[src/rtl/mem_ctrl_pkg.sv]
// Shared constants for the IF/MEM memory controller: state and length encodings,
// legacy word-size constants and the transfer byte-count helper.
package mem_ctrl_pkg;

    localparam int AddrLen = 32;
    localparam int InstLen = 32;

    localparam logic [InstLen-1:0] ZERO_WORD = '0;
    localparam logic True  = 1'b1;
    localparam logic False = 1'b0;

    localparam logic [1:0] IDLE   = 2'd0;
    localparam logic [1:0] IF_RD  = 2'd1;
    localparam logic [1:0] MEM_RD = 2'd2;
    localparam logic [1:0] MEM_WR = 2'd3;

    localparam logic [1:0] LEN_B = 2'b00;
    localparam logic [1:0] LEN_H = 2'b01;
    localparam logic [1:0] LEN_W = 2'b10;

    // 2'b11 is treated as a full word
    function automatic logic [2:0] byte_count(input logic [1:0] len);
        case (len)
            LEN_B:   return 3'd1;
            LEN_H:   return 3'd2;
            default: return 3'd4;
        endcase
    endfunction

endpackage

[src/rtl/mem_ctrl_if.sv]
// Requester and RAM bus bundle of mem_ctrl; master = requesters + RAM, slave = controller.
interface mem_ctrl_if
    import mem_ctrl_pkg::*;
#(
    parameter int ADDR_W = AddrLen,
    parameter int DATA_W = InstLen,
    parameter int RAM_DW = 8
);

    logic              if_req;
    logic [ADDR_W-1:0] if_addr;
    logic              if_done;
    logic [DATA_W-1:0] if_inst;

    logic              mem_req;
    logic              mem_wr;
    logic [1:0]        mem_len;
    logic [ADDR_W-1:0] mem_addr;
    logic [DATA_W-1:0] mem_wdata;
    logic              mem_done;
    logic [DATA_W-1:0] mem_rdata;

    logic              busy;

    logic [RAM_DW-1:0] ram_din;
    logic [RAM_DW-1:0] ram_dout;
    logic [ADDR_W-1:0] ram_a;
    logic              ram_wr;

    modport master (
        output if_req, if_addr, mem_req, mem_wr, mem_len, mem_addr, mem_wdata, ram_din,
        input  if_done, if_inst, mem_done, mem_rdata, busy, ram_dout, ram_a, ram_wr
    );

    modport slave (
        input  if_req, if_addr, mem_req, mem_wr, mem_len, mem_addr, mem_wdata, ram_din,
        output if_done, if_inst, mem_done, mem_rdata, busy, ram_dout, ram_a, ram_wr
    );

endinterface

[src/rtl/mem_ctrl.sv]
// Single-port RAM controller arbitrating instruction fetch and data access,
// serialising little-endian 1/2/4-byte transfers over an 8-bit synchronous RAM.
module mem_ctrl
    import mem_ctrl_pkg::*;
#(
    parameter int ADDR_W = AddrLen,
    parameter int DATA_W = InstLen,
    parameter int RAM_DW = 8
) (
    input logic       clk,
    input logic       rst,
    input logic       rdy,
    input logic       flush,
    mem_ctrl_if.slave bus
);

    localparam int NB = DATA_W / RAM_DW;

    logic [1:0]        state_q, state_d;
    logic [2:0]        cnt_q, cnt_d;
    logic [2:0]        nbytes_q, nbytes_d;
    logic [2:0]        step;
    logic [ADDR_W-1:0] addr_q, addr_d;
    logic [ADDR_W-1:0] ram_a_q, ram_a_d;
    logic [DATA_W-1:0] wdata_q, wdata_d;
    logic [DATA_W-1:0] data_q, data_d;
    logic [DATA_W-1:0] if_inst_q, if_inst_d;
    logic [DATA_W-1:0] mem_rdata_q, mem_rdata_d;
    logic [RAM_DW-1:0] ram_dout_q, ram_dout_d;
    logic              ram_wr_q, ram_wr_d;
    logic              if_done_q, if_done_d;
    logic              mem_done_q, mem_done_d;
    logic              busy_q, busy_d;

    always_comb begin
        state_d     = state_q;
        cnt_d       = cnt_q;
        nbytes_d    = nbytes_q;
        addr_d      = addr_q;
        ram_a_d     = ram_a_q;
        wdata_d     = wdata_q;
        data_d      = data_q;
        if_inst_d   = if_inst_q;
        mem_rdata_d = mem_rdata_q;
        ram_dout_d  = ram_dout_q;
        ram_wr_d    = ram_wr_q;
        if_done_d   = False;
        mem_done_d  = False;
        busy_d      = busy_q;
        // step is the index k of the edge being evaluated (acceptance edge is k=0)
        step        = cnt_q + 3'd1;

        case (state_q)
            IDLE: begin
                if (!if_done_q && !mem_done_q) begin
                    if (bus.mem_req) begin
                        addr_d   = bus.mem_addr;
                        ram_a_d  = bus.mem_addr;
                        nbytes_d = byte_count(bus.mem_len);
                        cnt_d    = '0;
                        data_d   = ZERO_WORD;
                        busy_d   = True;
                        if (bus.mem_wr) begin
                            state_d    = MEM_WR;
                            wdata_d    = bus.mem_wdata;
                            ram_wr_d   = True;
                            ram_dout_d = bus.mem_wdata[RAM_DW-1:0];
                        end else begin
                            state_d = MEM_RD;
                        end
                    end else if (bus.if_req && !flush) begin
                        state_d  = IF_RD;
                        addr_d   = bus.if_addr;
                        ram_a_d  = bus.if_addr;
                        nbytes_d = 3'(NB);
                        cnt_d    = '0;
                        data_d   = ZERO_WORD;
                        busy_d   = True;
                    end
                end
            end

            IF_RD, MEM_RD: begin
                if (state_q == IF_RD && flush) begin
                    state_d  = IDLE;
                    busy_d   = False;
                    ram_wr_d = False;
                end else begin
                    cnt_d = step;
                    if (step < nbytes_q) begin
                        ram_a_d = addr_q + ADDR_W'(step);
                    end
                    // byte addressed at edge k-2 is on ram_din now
                    if (step >= 3'd2) begin
                        for (int unsigned b = 0; b < NB; b++) begin
                            if (b + 1 == 32'(cnt_q)) begin
                                data_d[RAM_DW*b +: RAM_DW] = bus.ram_din;
                            end
                        end
                    end
                    if (step == nbytes_q + 3'd1) begin
                        state_d = IDLE;
                        busy_d  = False;
                        if (state_q == IF_RD) begin
                            if_done_d = True;
                            if_inst_d = data_d;
                        end else begin
                            mem_done_d  = True;
                            mem_rdata_d = data_d;
                        end
                    end
                end
            end

            MEM_WR: begin
                cnt_d = step;
                if (step < nbytes_q) begin
                    ram_a_d = addr_q + ADDR_W'(step);
                    for (int unsigned b = 0; b < NB; b++) begin
                        if (b == 32'(step)) begin
                            ram_dout_d = wdata_q[RAM_DW*b +: RAM_DW];
                        end
                    end
                end else begin
                    ram_wr_d   = False;
                    mem_done_d = True;
                    state_d    = IDLE;
                    busy_d     = False;
                end
            end

            default: state_d = IDLE;
        endcase
    end

    always_ff @(posedge clk or negedge rst) begin
        if (!rst) begin
            state_q     <= IDLE;
            cnt_q       <= '0;
            nbytes_q    <= '0;
            addr_q      <= '0;
            ram_a_q     <= '0;
            wdata_q     <= '0;
            data_q      <= '0;
            if_inst_q   <= '0;
            mem_rdata_q <= '0;
            ram_dout_q  <= '0;
            ram_wr_q    <= 1'b0;
            if_done_q   <= 1'b0;
            mem_done_q  <= 1'b0;
            busy_q      <= 1'b0;
        end else if (rdy) begin
            state_q     <= state_d;
            cnt_q       <= cnt_d;
            nbytes_q    <= nbytes_d;
            addr_q      <= addr_d;
            ram_a_q     <= ram_a_d;
            wdata_q     <= wdata_d;
            data_q      <= data_d;
            if_inst_q   <= if_inst_d;
            mem_rdata_q <= mem_rdata_d;
            ram_dout_q  <= ram_dout_d;
            ram_wr_q    <= ram_wr_d;
            if_done_q   <= if_done_d;
            mem_done_q  <= mem_done_d;
            busy_q      <= busy_d;
        end
    end

    assign bus.if_done   = if_done_q;
    assign bus.if_inst   = if_inst_q;
    assign bus.mem_done  = mem_done_q;
    assign bus.mem_rdata = mem_rdata_q;
    assign bus.busy      = busy_q;
    assign bus.ram_dout  = ram_dout_q;
    assign bus.ram_a     = ram_a_q;
    assign bus.ram_wr    = ram_wr_q;

endmodule

[src/flat_wrapper.sv]
// flat-port wrapper written by rule: the top's interface ports become plain ports
module mem_ctrl_flat import mem_ctrl_pkg::*;
#(
    parameter int ADDR_W = AddrLen,
    parameter int DATA_W = InstLen,
    parameter int RAM_DW = 8
)
  (clk, rst, rdy, flush, bus_if_req, bus_if_addr, bus_mem_req, bus_mem_wr, bus_mem_len, bus_mem_addr, bus_mem_wdata, bus_ram_din, bus_if_done, bus_if_inst, bus_mem_done, bus_mem_rdata, bus_busy, bus_ram_dout, bus_ram_a, bus_ram_wr);
  mem_ctrl_if #(.ADDR_W(ADDR_W), .DATA_W(DATA_W), .RAM_DW(RAM_DW)) bus_i ();
  input logic clk;
  input logic rst;
  input logic rdy;
  input logic flush;
  input wire logic [$bits(bus_i.if_req)-1:0] bus_if_req;
  input wire logic [$bits(bus_i.if_addr)-1:0] bus_if_addr;
  input wire logic [$bits(bus_i.mem_req)-1:0] bus_mem_req;
  input wire logic [$bits(bus_i.mem_wr)-1:0] bus_mem_wr;
  input wire logic [$bits(bus_i.mem_len)-1:0] bus_mem_len;
  input wire logic [$bits(bus_i.mem_addr)-1:0] bus_mem_addr;
  input wire logic [$bits(bus_i.mem_wdata)-1:0] bus_mem_wdata;
  input wire logic [$bits(bus_i.ram_din)-1:0] bus_ram_din;
  output wire logic [$bits(bus_i.if_done)-1:0] bus_if_done;
  output wire logic [$bits(bus_i.if_inst)-1:0] bus_if_inst;
  output wire logic [$bits(bus_i.mem_done)-1:0] bus_mem_done;
  output wire logic [$bits(bus_i.mem_rdata)-1:0] bus_mem_rdata;
  output wire logic [$bits(bus_i.busy)-1:0] bus_busy;
  output wire logic [$bits(bus_i.ram_dout)-1:0] bus_ram_dout;
  output wire logic [$bits(bus_i.ram_a)-1:0] bus_ram_a;
  output wire logic [$bits(bus_i.ram_wr)-1:0] bus_ram_wr;
  assign bus_i.if_req = bus_if_req;
  assign bus_i.if_addr = bus_if_addr;
  assign bus_i.mem_req = bus_mem_req;
  assign bus_i.mem_wr = bus_mem_wr;
  assign bus_i.mem_len = bus_mem_len;
  assign bus_i.mem_addr = bus_mem_addr;
  assign bus_i.mem_wdata = bus_mem_wdata;
  assign bus_i.ram_din = bus_ram_din;
  assign bus_if_done = bus_i.if_done;
  assign bus_if_inst = bus_i.if_inst;
  assign bus_mem_done = bus_i.mem_done;
  assign bus_mem_rdata = bus_i.mem_rdata;
  assign bus_busy = bus_i.busy;
  assign bus_ram_dout = bus_i.ram_dout;
  assign bus_ram_a = bus_i.ram_a;
  assign bus_ram_wr = bus_i.ram_wr;
  mem_ctrl #(.ADDR_W(ADDR_W), .DATA_W(DATA_W), .RAM_DW(RAM_DW)) u_core (.clk(clk), .rst(rst), .rdy(rdy), .flush(flush), .bus(bus_i));
endmodule
[config.mk]
export PLATFORM = ihp-sg13g2
export DESIGN_NAME = mem_ctrl_flat
export DESIGN_NICKNAME = d
export VERILOG_FILES = /design/src/rtl/mem_ctrl_pkg.sv /design/src/rtl/mem_ctrl_if.sv /design/src/rtl/mem_ctrl.sv /design/src/flat_wrapper.sv
export SDC_FILE = /design/constraint.sdc
export NUM_CORES = 1
export LEC_CHECK = 0
export BUFFER_PORTS_ARGS = -buffer_cell sg13g2_buf_2
export CAP_MARGIN = 20
export CORE_MARGIN = 24
export CORE_UTILIZATION = 40
export CTS_CLUSTER_DIAMETER = 120
export DETAILED_ROUTE_END_ITERATION = 8
export PLACE_DENSITY_LB_ADDON = 0.2
export SETUP_SLACK_MARGIN = 0.1
export SLEW_MARGIN = 20
export SYNTH_ARGS = -nofsm -noshare
export SYNTH_HDL_FRONTEND = slang
export SYNTH_SLANG_ARGS = --single-unit
[constraint.sdc]
create_clock -name clk -period 1.3 [get_ports clk]
set_clock_uncertainty 0.05 [all_clocks]
set_input_delay 0.13 -clock clk [delete_from_list [all_inputs] [get_ports clk]]
set_output_delay 0.13 -clock clk [all_outputs]
set_load 0.01 [all_outputs]
==> results_dict.tcl, run 1 <==
set metrics [dict create \
    start_util_pct 41.2 \
    antenna_found_initial 0 \
    dieArea_um2 70500 \
    dp_cells 1258 \
    yosysSeqAreaShare_pct 54.9 \
    ys_types 34 \
    finalCriticalPeriod_ns 1.39 \
    cap_violations 0 \
    timing.rr.end "u_core.bus.mem_rdata[28]$_DFFE_PN0P_" \
    hpwl_mm 33.6 \
    ys_warn_count 1 \
    tapCellCount 0 \
    area_growth_syn_to_layout_pct 33.5 \
    cts_sinks 212 \
    internal_power_mw 21.1 \
    worst_slew_pin_slew_ns 0.442 \
    layout_setup_ws_ns -0.0933 \
    clk_latency_ns 0.30 \
    crit_slowest_cell "dfrbpq_2" \
    worst-r2r-cell-count 8 \
    synth_top_cell_area_share_pct 54.9 \
    finalHoldViolCount 0 \
    critPathCaptureType "register" \
    cp.arrival_ns 1.52 \
    multi_input_area_um2 7510 \
    start_kind "register" \
    cts_root_buf "buf_8" \
    grt_max_degree 9 \
    crit_family "simple AND/OR/NAND/NOR gates" \
    nets 1491 \
    ant_nets 0 \
    pwr-share-clk_pct 18.6 \
    yosys.area.top_type "dfrbpq_1" \
    grt_pass1_vias 8985 \
    r2r_slack_ns -0.09 \
    max_stage_delay_ns 0.21 \
    grt_pass1_wl_mm 64.1 \
    avgSynthCellArea_um2 20.8 \
    period_share_pct 107 \
    instances_no_fill 1378 \
    antenna_cells 0 \
    ioPinCount 221 \
    route.detailed.drc 0 \
    setup_violations 109 \
    io_buffers 220 \
    die_x_um 265 \
    timing.setup.critical_path_class "register to register" \
    cp-endpoint "u_core.bus.mem_rdata[28]$_DFFE_PN0P_" \
    ys_ff_latch 212 \
    power_density_nw_per_um2 1120 \
    drv_fanout 0 \
    crit_path_max_fanout 8 \
    overflow 0 \
    r2r_start "u_core.cnt_q[0]$_DFFE_PN0P_" \
    finalWirelength_mm 43.4 \
    drv_slew 0 \
    cp_num_cells 8 \
    avgViaCountPerCell 5.94 \
    fp.dieH_um 265 \
    gp_congestion 0.553 \
    fillCellCount 2498 \
    netlist_instances 911 \
    hold_path.class "primary input to register" \
    vias 8182 \
    setup_tns_ns -5.56 \
    seqCellArea_um2 10400 \
    crit_start "u_core.cnt_q[0]$_DFFE_PN0P_" \
    status "finished, violations left" \
    worst-path-buf-inv 3 \
    cts_tree "built" \
    drive_above_1_share_pct 32.0 \
    power_switching_mw 7.24 \
    cts_buffer_depth 3 \
    required_ns 1.43 \
    numCtsBuffers 32 \
    first_pass_iters 4 \
    cts_max_level 2 \
    p_comb_share_pct 33.4 \
    synth_nets 1024 \
    row_count 56 \
    synthTopCellsByArea "dfrbpq_1, mux2_1, a22oi_1, o21ai_1, buf_8" \
    initialDrtViolationCount 355 \
    worstPathCellList "buf_1 -> xor2_1 -> nor4_2 -> nand2_2 -> nor2_2 -> buf_8 -> buf_1 -> mux2_1" \
    rsz0062_at_grt "true" \
    cpMostUsedCell "buf_1" \
    design.core.area_um2 45900 \
    switching_share_pct 25.5 \
    wire_per_inst_um 31.5 \
    violations "negative setup slack" \
    path_clk_slew_ns 0.03 \
    peakVddDrop_mv 17.5 \
    fmax_mhz 718 \
    synth.cell_area_um2 18900 \
    power.leakage_nw 1490 \
    maxSlewHeadroom_pct 82.4 \
    p_seq_share_pct 48.0 \
    grt_usage_pct 7.87 \
]
==> flip-flops by register name, summed over array words and instances, names as in the netlist <==
register	cells
u_core.bus.ram_a	32
u_core.addr_q	32
u_core.bus.mem_rdata	32
u_core.bus.if_inst	32
u_core.bus.ram_dout	8
u_core.bus.busy	1
u_core.data_q	32
u_core.bus.if_done	1
u_core.bus.ram_wr	1
u_core.wdata_q	32
u_core.state_q	2
u_core.bus.mem_done	1
u_core.nbytes_q	3
u_core.cnt_q	3
==> worst min path at each step <==
stage | from | to | slack [ns] | depth (start not counted)
5_1_grt | bus_ram_din[5] | u_core.data_q[29]$_DFFE_PN0P_ | 0.03 | 3
6_report | bus_ram_din[6] | u_core.data_q[30]$_DFFE_PN0P_ | 0.05 | 3
4_1_cts | bus_ram_din[6] | u_core.data_q[30]$_DFFE_PN0P_ | 0.03 | 3
3_3_place_gp | u_core.bus.ram_a[1]$_DFFE_PN0P_ | u_core.bus.ram_a[1]$_DFFE_PN0P_ | 0.22 | 2
3_5_place_dp | u_core.bus.ram_a[0]$_DFFE_PN0P_ | u_core.bus.ram_a[0]$_DFFE_PN0P_ | 0.23 | 2
2_1_floorplan | rst | u_core.addr_q[0]$_DFFE_PN0P_ | 0.18 | 0
==> stage by stage <==
stage               power (mW)  setup slack, ns  util, %  cell area [um2]  hold WS [ns]
floorplan                 18.9           0.0342        -            19100         0.177
global placement          21.9           -0.117     48.3            22200         0.223
detailed placement        22.0           -0.131     48.3            22200         0.227
CTS                       28.0          -0.0820     54.2            24900        0.0342
global route              29.7           -0.190     55.0            25200        0.0332
finish                    28.3          -0.0933     55.0            25200        0.0472
==> layout by cell type (no fill, tap or decap), types with 25 or more instances in the layout <==
cell type      instances
o21ai_1               62
buf_16                37
buf_1                133
dlygate4sd3_1         35
nand2_1               29
dfrbpq_1             204
a22oi_1               69
a21oi_1               25
inv_1                 52
buf_2                266
mux2_1               190
buf_8                 46
==> cell usage after synthesis <==
master    instances
dfrbpq_1        212
mux2_1          190
a22oi_1          69
o21ai_1          62
inv_1            53
nand2_1          46
a21oi_1          33
nor2_1           33
buf_1            27
xnor2_1          24
buf_2            22
and2_1           18
buf_8            18
nand3_1          15
a21o_1           13
nor3_1           12
xor2_1           11
nand4_1           9
buf_4             5
or2_1             5
nand2b_1          4
nor2b_1           4
nor4_2            4
a221oi_1          3
and4_1            3
nor2_2            3
nor3_2            3
nor4_1            3
a21oi_2           2
and3_1            1
buf_16            1
nand2_2           1
nand3b_1          1
or3_1             1
==> cells by family (layout without fill, tap and decap cells) <==
kind of cell	after synthesis	in the layout	synth area share (%)
AOI/OAI and AO/OA	182	182	9.77
DFF	212	212	54.9
muxes	190	190	18.2
buffers and inverters	126	593	6.49
xor gates and xnor gates	35	35	2.69
and+or+nand+nor	166	166	7.89
==> metal layers <==
layer	wire length [um]	up-vias	share of wire, %	GRT usage (%)
Metal5	0	-	0	0
Metal3	20200	105	47	13.4
Metal1	-	4321	-	-
Metal2	22600	3756	52	18.6
Metal4	575	0	1.3	0
==> tightest hold or removal path: stages <==
cell and delay, ns:
buf_2 0.11, a22oi_1 0.09, inv_1 0.03
==> power groups by stage <==
stage | registers (mW) | logic (mW) | clock network (mW)
after floorplan | 13.6 | 5.30 | 0
after CTS | 13.6 | 9.06 | 5.32
after global placement | 13.6 | 8.28 | 0
after detailed placement | 13.6 | 8.34 | 0
after global routing | 13.8 | 10.3 | 5.58
final | 13.6 | 9.47 | 5.27
==> layout make-up <==
cell class	instances	area share (%)
clock buffers	33	5.50
clock inverters	1	0.0431
inverters	53	1.15
multi-input cells	573	29.7
flip-flops and latches	212	41.2
repair buffers	506	22.4
==> timing repair <==
action | CTS | global route
pin swaps | 32 | 30
setup buffers | 37 | 14
cloned | 0 | 0
hold buffers | 35 | 0
endpoints found under the hold margin | 36 | 0
resized for setup | 60 | 39
setup endpoints to repair | 194 | 205
No activity file was read; power rests on OpenSTA's default activity.
==> run 2, diff against run 1 <==
--- a/config.mk
+++ b/config.mk
@@ -5,12 +5,12 @@
 export SDC_FILE = /design/constraint.sdc
 export NUM_CORES = 1
 export LEC_CHECK = 0
-export BUFFER_PORTS_ARGS = -buffer_cell sg13g2_buf_2
 export CAP_MARGIN = 20
 export CORE_MARGIN = 24
-export CORE_UTILIZATION = 40
+export CORE_UTILIZATION = 29
 export CTS_CLUSTER_DIAMETER = 120
 export DETAILED_ROUTE_END_ITERATION = 8
+export DONT_BUFFER_PORTS = 1
 export PLACE_DENSITY_LB_ADDON = 0.2
 export SETUP_SLACK_MARGIN = 0.1
 export SLEW_MARGIN = 20
==> run 2 against run 1 <==
Compared with the run above: the flow finishes with violations (negative hold slack, negative setup slack); sequential power up 4%; global-route usage down 1.4 points; worst setup slack worse by 0.034 ns; clock power up 2%; combinational power down 5.6%; cell area down 4.1%; fmax down 2.4%; non-clock buffer count down 211; critical path type unchanged; critical endpoint is now u_core.bus.ram_a[18]$_DFFE_PN0P_; largest cell class unchanged; highest routed layer unchanged.
==> results_dict.tcl, run 2 (synthesized netlist as in run 1, its figures left out) <==
set metrics [dict create \
    fmax_mhz 701 \
    rsz0062_at_grt "true" \
    start_kind "register" \
    peakVddDrop_mv 14.7 \
    cts_root_buf "buf_8" \
    finalWirelength_mm 47.0 \
    grt_pass1_vias 8159 \
    cts_sinks 212 \
    nets 1280 \
    critPathCaptureType "register" \
    violations "negative hold slack, negative setup slack" \
    wire_per_inst_um 40.3 \
    required_ns 1.42 \
    finalCriticalPeriod_ns 1.43 \
    tapCellCount 0 \
    mostFrequentLayoutCell "dfrbpq_1" \
    final_cell_mix "dfrbpq_1, mux2_1, buf_1" \
    vias 7515 \
    fillCellCount 3834 \
    hold_path.class "primary input to async pin" \
    start_util_pct 29.7 \
    design.core.area_um2 63600 \
    first_pass_iters 4 \
    cp.arrival_ns 1.55 \
    route.detailed.drc 0 \
    setup_violations 110 \
    setup_tns_ns -7.38 \
    io_buffers 0 \
    cap_violations 0 \
    worst_slew_pin_slew_ns 0.280 \
    finalPower_mw 28.4 \
    grt_max_degree 212 \
    initialDrtViolationCount 257 \
    die_x_um 303 \
    timing.setup.critical_path_class "register to register" \
    drive_above_1_share_pct 18.8 \
    numCtsBuffers 32 \
    holdWs_ns -0.0764 \
    maxSlewHeadroom_pct 88.8 \
    layout_setup_ws_ns -0.127 \
    grt_pass1_wl_mm 67.0 \
    path_clk_slew_ns 0.03 \
    cts_tree "built" \
    antenna_found_initial 0 \
    power_density_nw_per_um2 1170 \
    ioPinCount 221 \
    drv_slew 0 \
    period_share_pct 110 \
    clk_latency_ns 0.30 \
    antenna_cells 0 \
    grt_usage_pct 6.47 \
    cts_buffer_depth 3 \
    finalHoldViolCount 93 \
    cts_max_level 2 \
    overflow 0 \
    ant_nets 0 \
    status "finished, violations left" \
    drv_fanout 0 \
    gp_congestion 0.559 \
    fp.dieH_um 303 \
    area_growth_syn_to_layout_pct 28.0 \
    hpwl_mm 33.5 \
    dieArea_um2 92000 \
    crit_path_max_fanout 3 \
    row_count 66 \
    avgViaCountPerCell 6.43 \
    power.leakage_nw 2670 \
]
run 2: cell count changes in the layout (fill, tap and decap cells not counted), sizes merged:
cell,previous run,this run
buf,504,253
dlygate4sd3,35,75
inv,54,55
run 2: stage by stage:
| stage | setup WS, ns | utilization, % | area (um2) | std cells |
|---|---|---|---|---|
| after global routing | -0.279 | 38.1 | 24200 | 1168 |
| final | -0.127 | 38.1 | 24200 | 1168 |
| after floorplan | 0.0342 | - | 19100 | 911 |
| after global placement | -0.163 | 31.2 | 19800 | 1006 |
| after CTS | -0.119 | 36.6 | 23300 | 1136 |
| after detailed placement | -0.190 | 31.2 | 19800 | 1006 |
run 2: routing by layer:
metal | routed length, um | GRT usage (%)
Metal5 | 0 | 0
Metal4 | 320 | 0
Metal2 | 23300 | 14.3
Metal3 | 23500 | 11.8
run 2: timing repair:
action	in CTS	in global routing
hold endpoints to repair	97	3
pin swaps	47	54
setup buffers	23	29
resized for setup	86	74
setup endpoints to repair	199	203
hold buffers	72	3
run 2: worst paths after layout:
| path | from | endpoint | slack, ns | cells after the start |
|---|---|---|---|---|
| setup / recovery | u_core.addr_q[14]$_DFFE_PN0P_ | u_core.bus.ram_a[18]$_DFFE_PN0P_ | -0.13 | 8 |
| hold / removal | rst | u_core.bus.ram_a[20]$_DFFE_PN0P_ | -0.08 | 0 |
| setup reg to reg | u_core.addr_q[14]$_DFFE_PN0P_ | u_core.bus.ram_a[18]$_DFFE_PN0P_ | -0.13 | 8 |
| hold reg to reg | u_core.data_q[5]$_DFFE_PN0P_ | u_core.data_q[5]$_DFFE_PN0P_ | 0.25 | 2 |
| max in group asynchronous | rst | u_core.bus.ram_a[18]$_DFFE_PN0P_ | 0.87 | 1 |
| min in group clk | rdy | u_core.bus.busy$_DFFE_PN0P_ | 0.02 | 2 |
run 2: cell type report:
class / instances / area [um2] / area share (%)
Sequential cell: 212 / 10400 / 43.0
Multi-Input combinational cell: 573 / 7570 / 31.3
Timing Repair Buffer: 295 / 4550 / 18.8
Clock buffer: 33 / 1390 / 5.73
Inverter: 53 / 288 / 1.19
Clock inverter: 2 / 14.5 / 0.0600
run 2: worst max-delay path: stages (launching register included):
cell and delay [ns]:
dfrbpq_1 0.18, nand4_1 0.16, nor4_2 0.22, buf_1 0.11, buf_2 0.07, buf_2 0.07, nand4_1 0.17, xor2_1 0.15
o21ai_1 0.11
run 2: report_power, final:
part           internal (mW)  total (mW)  switching [mW]
Sequential              12.6        14.1            1.55
Clock                   3.40        5.36            1.95
Combinational           5.21        8.94            3.73
==> run 3, diff against run 2 <==
--- a/config.mk
+++ b/config.mk
@@ -6,8 +6,10 @@
 export NUM_CORES = 1
 export LEC_CHECK = 0
 export CAP_MARGIN = 20
+export CELL_PAD_IN_SITES_DETAIL_PLACEMENT = 0
+export CELL_PAD_IN_SITES_GLOBAL_PLACEMENT = 1
 export CORE_MARGIN = 24
-export CORE_UTILIZATION = 29
+export CORE_UTILIZATION = 30
 export CTS_CLUSTER_DIAMETER = 120
 export DETAILED_ROUTE_END_ITERATION = 8
 export DONT_BUFFER_PORTS = 1
==> run 3 against run 2 <==
Compared with the run above: the run still ends with negative hold slack, negative setup slack unresolved; first-iteration DRC count is 5.1% lower; non-clock buffer count decreased by 6; flip-flop and latch count unchanged; utilization grew 0.87 points; largest cell class unchanged; clock-buffer cell count grew 1; cell area shrank 0.79%; highest routed layer unchanged; critical endpoint is now u_core.bus.ram_a[2]$_DFFE_PN0P_; combinational power is 6.5% lower; critical path depth is 1 higher; worst setup slack improved by 0.064 ns.
==> results_dict.tcl, run 3 (synthesized netlist as in run 1, its figures left out) <==
set metrics [dict create \
    crit_path_max_fanout 8 \
    maxSlewHeadroom_pct 90.4 \
    power.leakage_nw 2550 \
    dp_slack_ns -0.139 \
    fp.dieH_um 299 \
    power_density_nw_per_um2 1160 \
    antenna_found_initial 0 \
    wl_metal3_mm 21.7 \
    fillCellCount 3735 \
    dieArea_um2 89400 \
    peakVddDrop_mv 11.5 \
    drv_fanout 0 \
    drv_slew 0 \
    cts_buffer_depth 3 \
    finalPower_mw 27.9 \
    timing.setup.critical_path_class "register to register" \
    initialDrtViolationCount 244 \
    max_stage_delay_ns 0.22 \
    metal4_length_um 265 \
    io_buffers 0 \
    worst_slew_pin_slew_ns 0.240 \
    cts_sinks 212 \
    r2r_start "u_core.cnt_q[2]$_DFFE_PN0P_" \
    p_comb_share_pct 30.0 \
    power_switching_mw 7.06 \
    grt_pass1_wl_mm 65.7 \
    gp_congestion 0.546 \
    finalWirelength_mm 45.6 \
    timing.rr.end "u_core.bus.ram_a[2]$_DFFE_PN0P_" \
    hpwl_mm 32.5 \
    route.detailed.drc 0 \
    setup_violations 63 \
    ant_nets 0 \
    switching_share_pct 25.3 \
    overflow 0 \
    cap_violations 0 \
    tapCellCount 0 \
    fmax_mhz 734 \
    r2r_slack_ns -0.06 \
    numCtsBuffers 32 \
    finalHoldViolCount 48 \
    p_seq_share_pct 50.6 \
    worst-r2r-cell-count 9 \
    nets 1274 \
    cp.arrival_ns 1.50 \
    required_ns 1.44 \
    avgViaCountPerCell 6.26 \
    clk_latency_ns 0.31 \
    first_pass_iters 4 \
    antenna_cells 0 \
    path_clk_slew_ns 0.03 \
    status "finished, violations left" \
    violations "negative hold slack, negative setup slack" \
    ioPinCount 221 \
    mostFrequentLayoutCell "dfrbpq_1" \
    die_x_um 299 \
    setup_tns_ns -1.43 \
    design.core.area_um2 61700 \
    metal2_length_mm 23.6 \
    layout_setup_ws_ns -0.0630 \
    wire_per_inst_um 39.3 \
    grt_pass1_vias 8082 \
    start_util_pct 30.7 \
    holdWs_ns -0.0919 \
    critPathCaptureType "register" \
    cpMostUsedCell "buf_8" \
    finalCriticalPeriod_ns 1.36 \
    hold_path.class "primary input to async pin" \
    vias 7271 \
    rsz0062_at_grt "true" \
    period_share_pct 105 \
    final_cell_mix "dfrbpq_1, mux2_1, buf_1" \
    internal_power_mw 20.8 \
    area_growth_syn_to_layout_pct 27.0 \
    drive_above_1_share_pct 18.6 \
    row_count 65 \
    crit_slowest_cell "dfrbpq_2" \
    start_kind "register" \
    worstPathCellList "buf_8 -> nor2b_1 -> a221oi_1 -> a22oi_1 -> buf_1 -> a21oi_2 -> buf_8 -> buf_16 -> mux2_1" \
    grt_usage_pct 6.56 \
    pwr-share-clk_pct 19.4 \
    cts_root_buf "buf_8" \
    cts_tree "built" \
    cts_max_level 2 \
    grt_max_degree 213 \
]
## run 3: worst max path at each step
stage	startpoint	to	slack, ns	depth (start not counted)
final	u_core.cnt_q[2]$_DFFE_PN0P_	u_core.bus.ram_a[2]$_DFFE_PN0P_	-0.06	9
after global routing	u_core.cnt_q[0]$_DFFE_PN0P_	u_core.bus.ram_a[10]$_DFFE_PN0P_	-0.16	8
after CTS	u_core.cnt_q[0]$_DFFE_PN0P_	u_core.bus.ram_a[10]$_DFFE_PN0P_	-0.06	8
after detailed placement	u_core.cnt_q[2]$_DFFE_PN0P_	u_core.bus.ram_dout[4]$_DFFE_PN0P_	-0.14	8
after global placement	u_core.cnt_q[2]$_DFFE_PN0P_	u_core.bus.ram_dout[6]$_DFFE_PN0P_	-0.10	8
after floorplan	u_core.cnt_q[2]$_DFFE_PN0P_	u_core.bus.ram_a[31]$_DFFE_PN0P_	0.03	9
## run 3: cell type report
class                           instances  area [um2]  share of cell area (%)
Clock inverter                          1        5.44                  0.0227
Timing Repair Buffer                  289        4350                    18.1
Inverter                               53         301                    1.25
Clock buffer                           34        1410                    5.88
Multi-Input combinational cell        573        7550                    31.4
Sequential cell                       212       10400                    43.3
## run 3: power groups by stage
stage          clock, mW  sequential, mW  combinational (mW)
5_1_grt             5.72            14.4                9.15
6_report            5.41            14.1                8.36
2_1_floorplan          0            13.6                5.30
4_1_cts             5.47            14.2                7.86
3_3_place_gp           0            14.3                7.17
3_5_place_dp           0            14.2                7.19
## run 3: repair_timing
action                                  in CTS  in global routing
endpoints found under the setup margin     203                192
pin swaps                                   35                 53
hold endpoints to repair                   107                  1
setup buffers                               25                 18
gates resized for setup                     52                 64
hold buffers                                85                  1
cloned                                       0                  0
## run 3: worst max-delay path, delay by kind of cell, from the launching register on
kind                   cells  cell delay [ns]
and+or+nand+nor            1             0.03
AOI/OAI and AO/OA          3             0.37
muxes                      1             0.15
DFF                        1             0.22
buffers and inverters      4             0.41
## run 3: per-layer routing
metal	vias to the layer above	GRT usage, %	part of all wire, %
Metal1	3887	-	-
Metal5	-	0	0
Metal4	0	0	0.58
Metal2	3356	15.2	52
Metal3	28	11.4	48
## run 3: per-stage QoR
step / cells / area, um2 / util (%)
3_5_place_dp: 998 / 20000 / 32.5
6_report: 1162 / 24000 / 38.9
4_1_cts: 1143 / 23300 / 37.8
5_1_grt: 1162 / 24000 / 38.9
2_1_floorplan: 911 / 19100 / -
3_3_place_gp: 998 / 20000 / 32.5
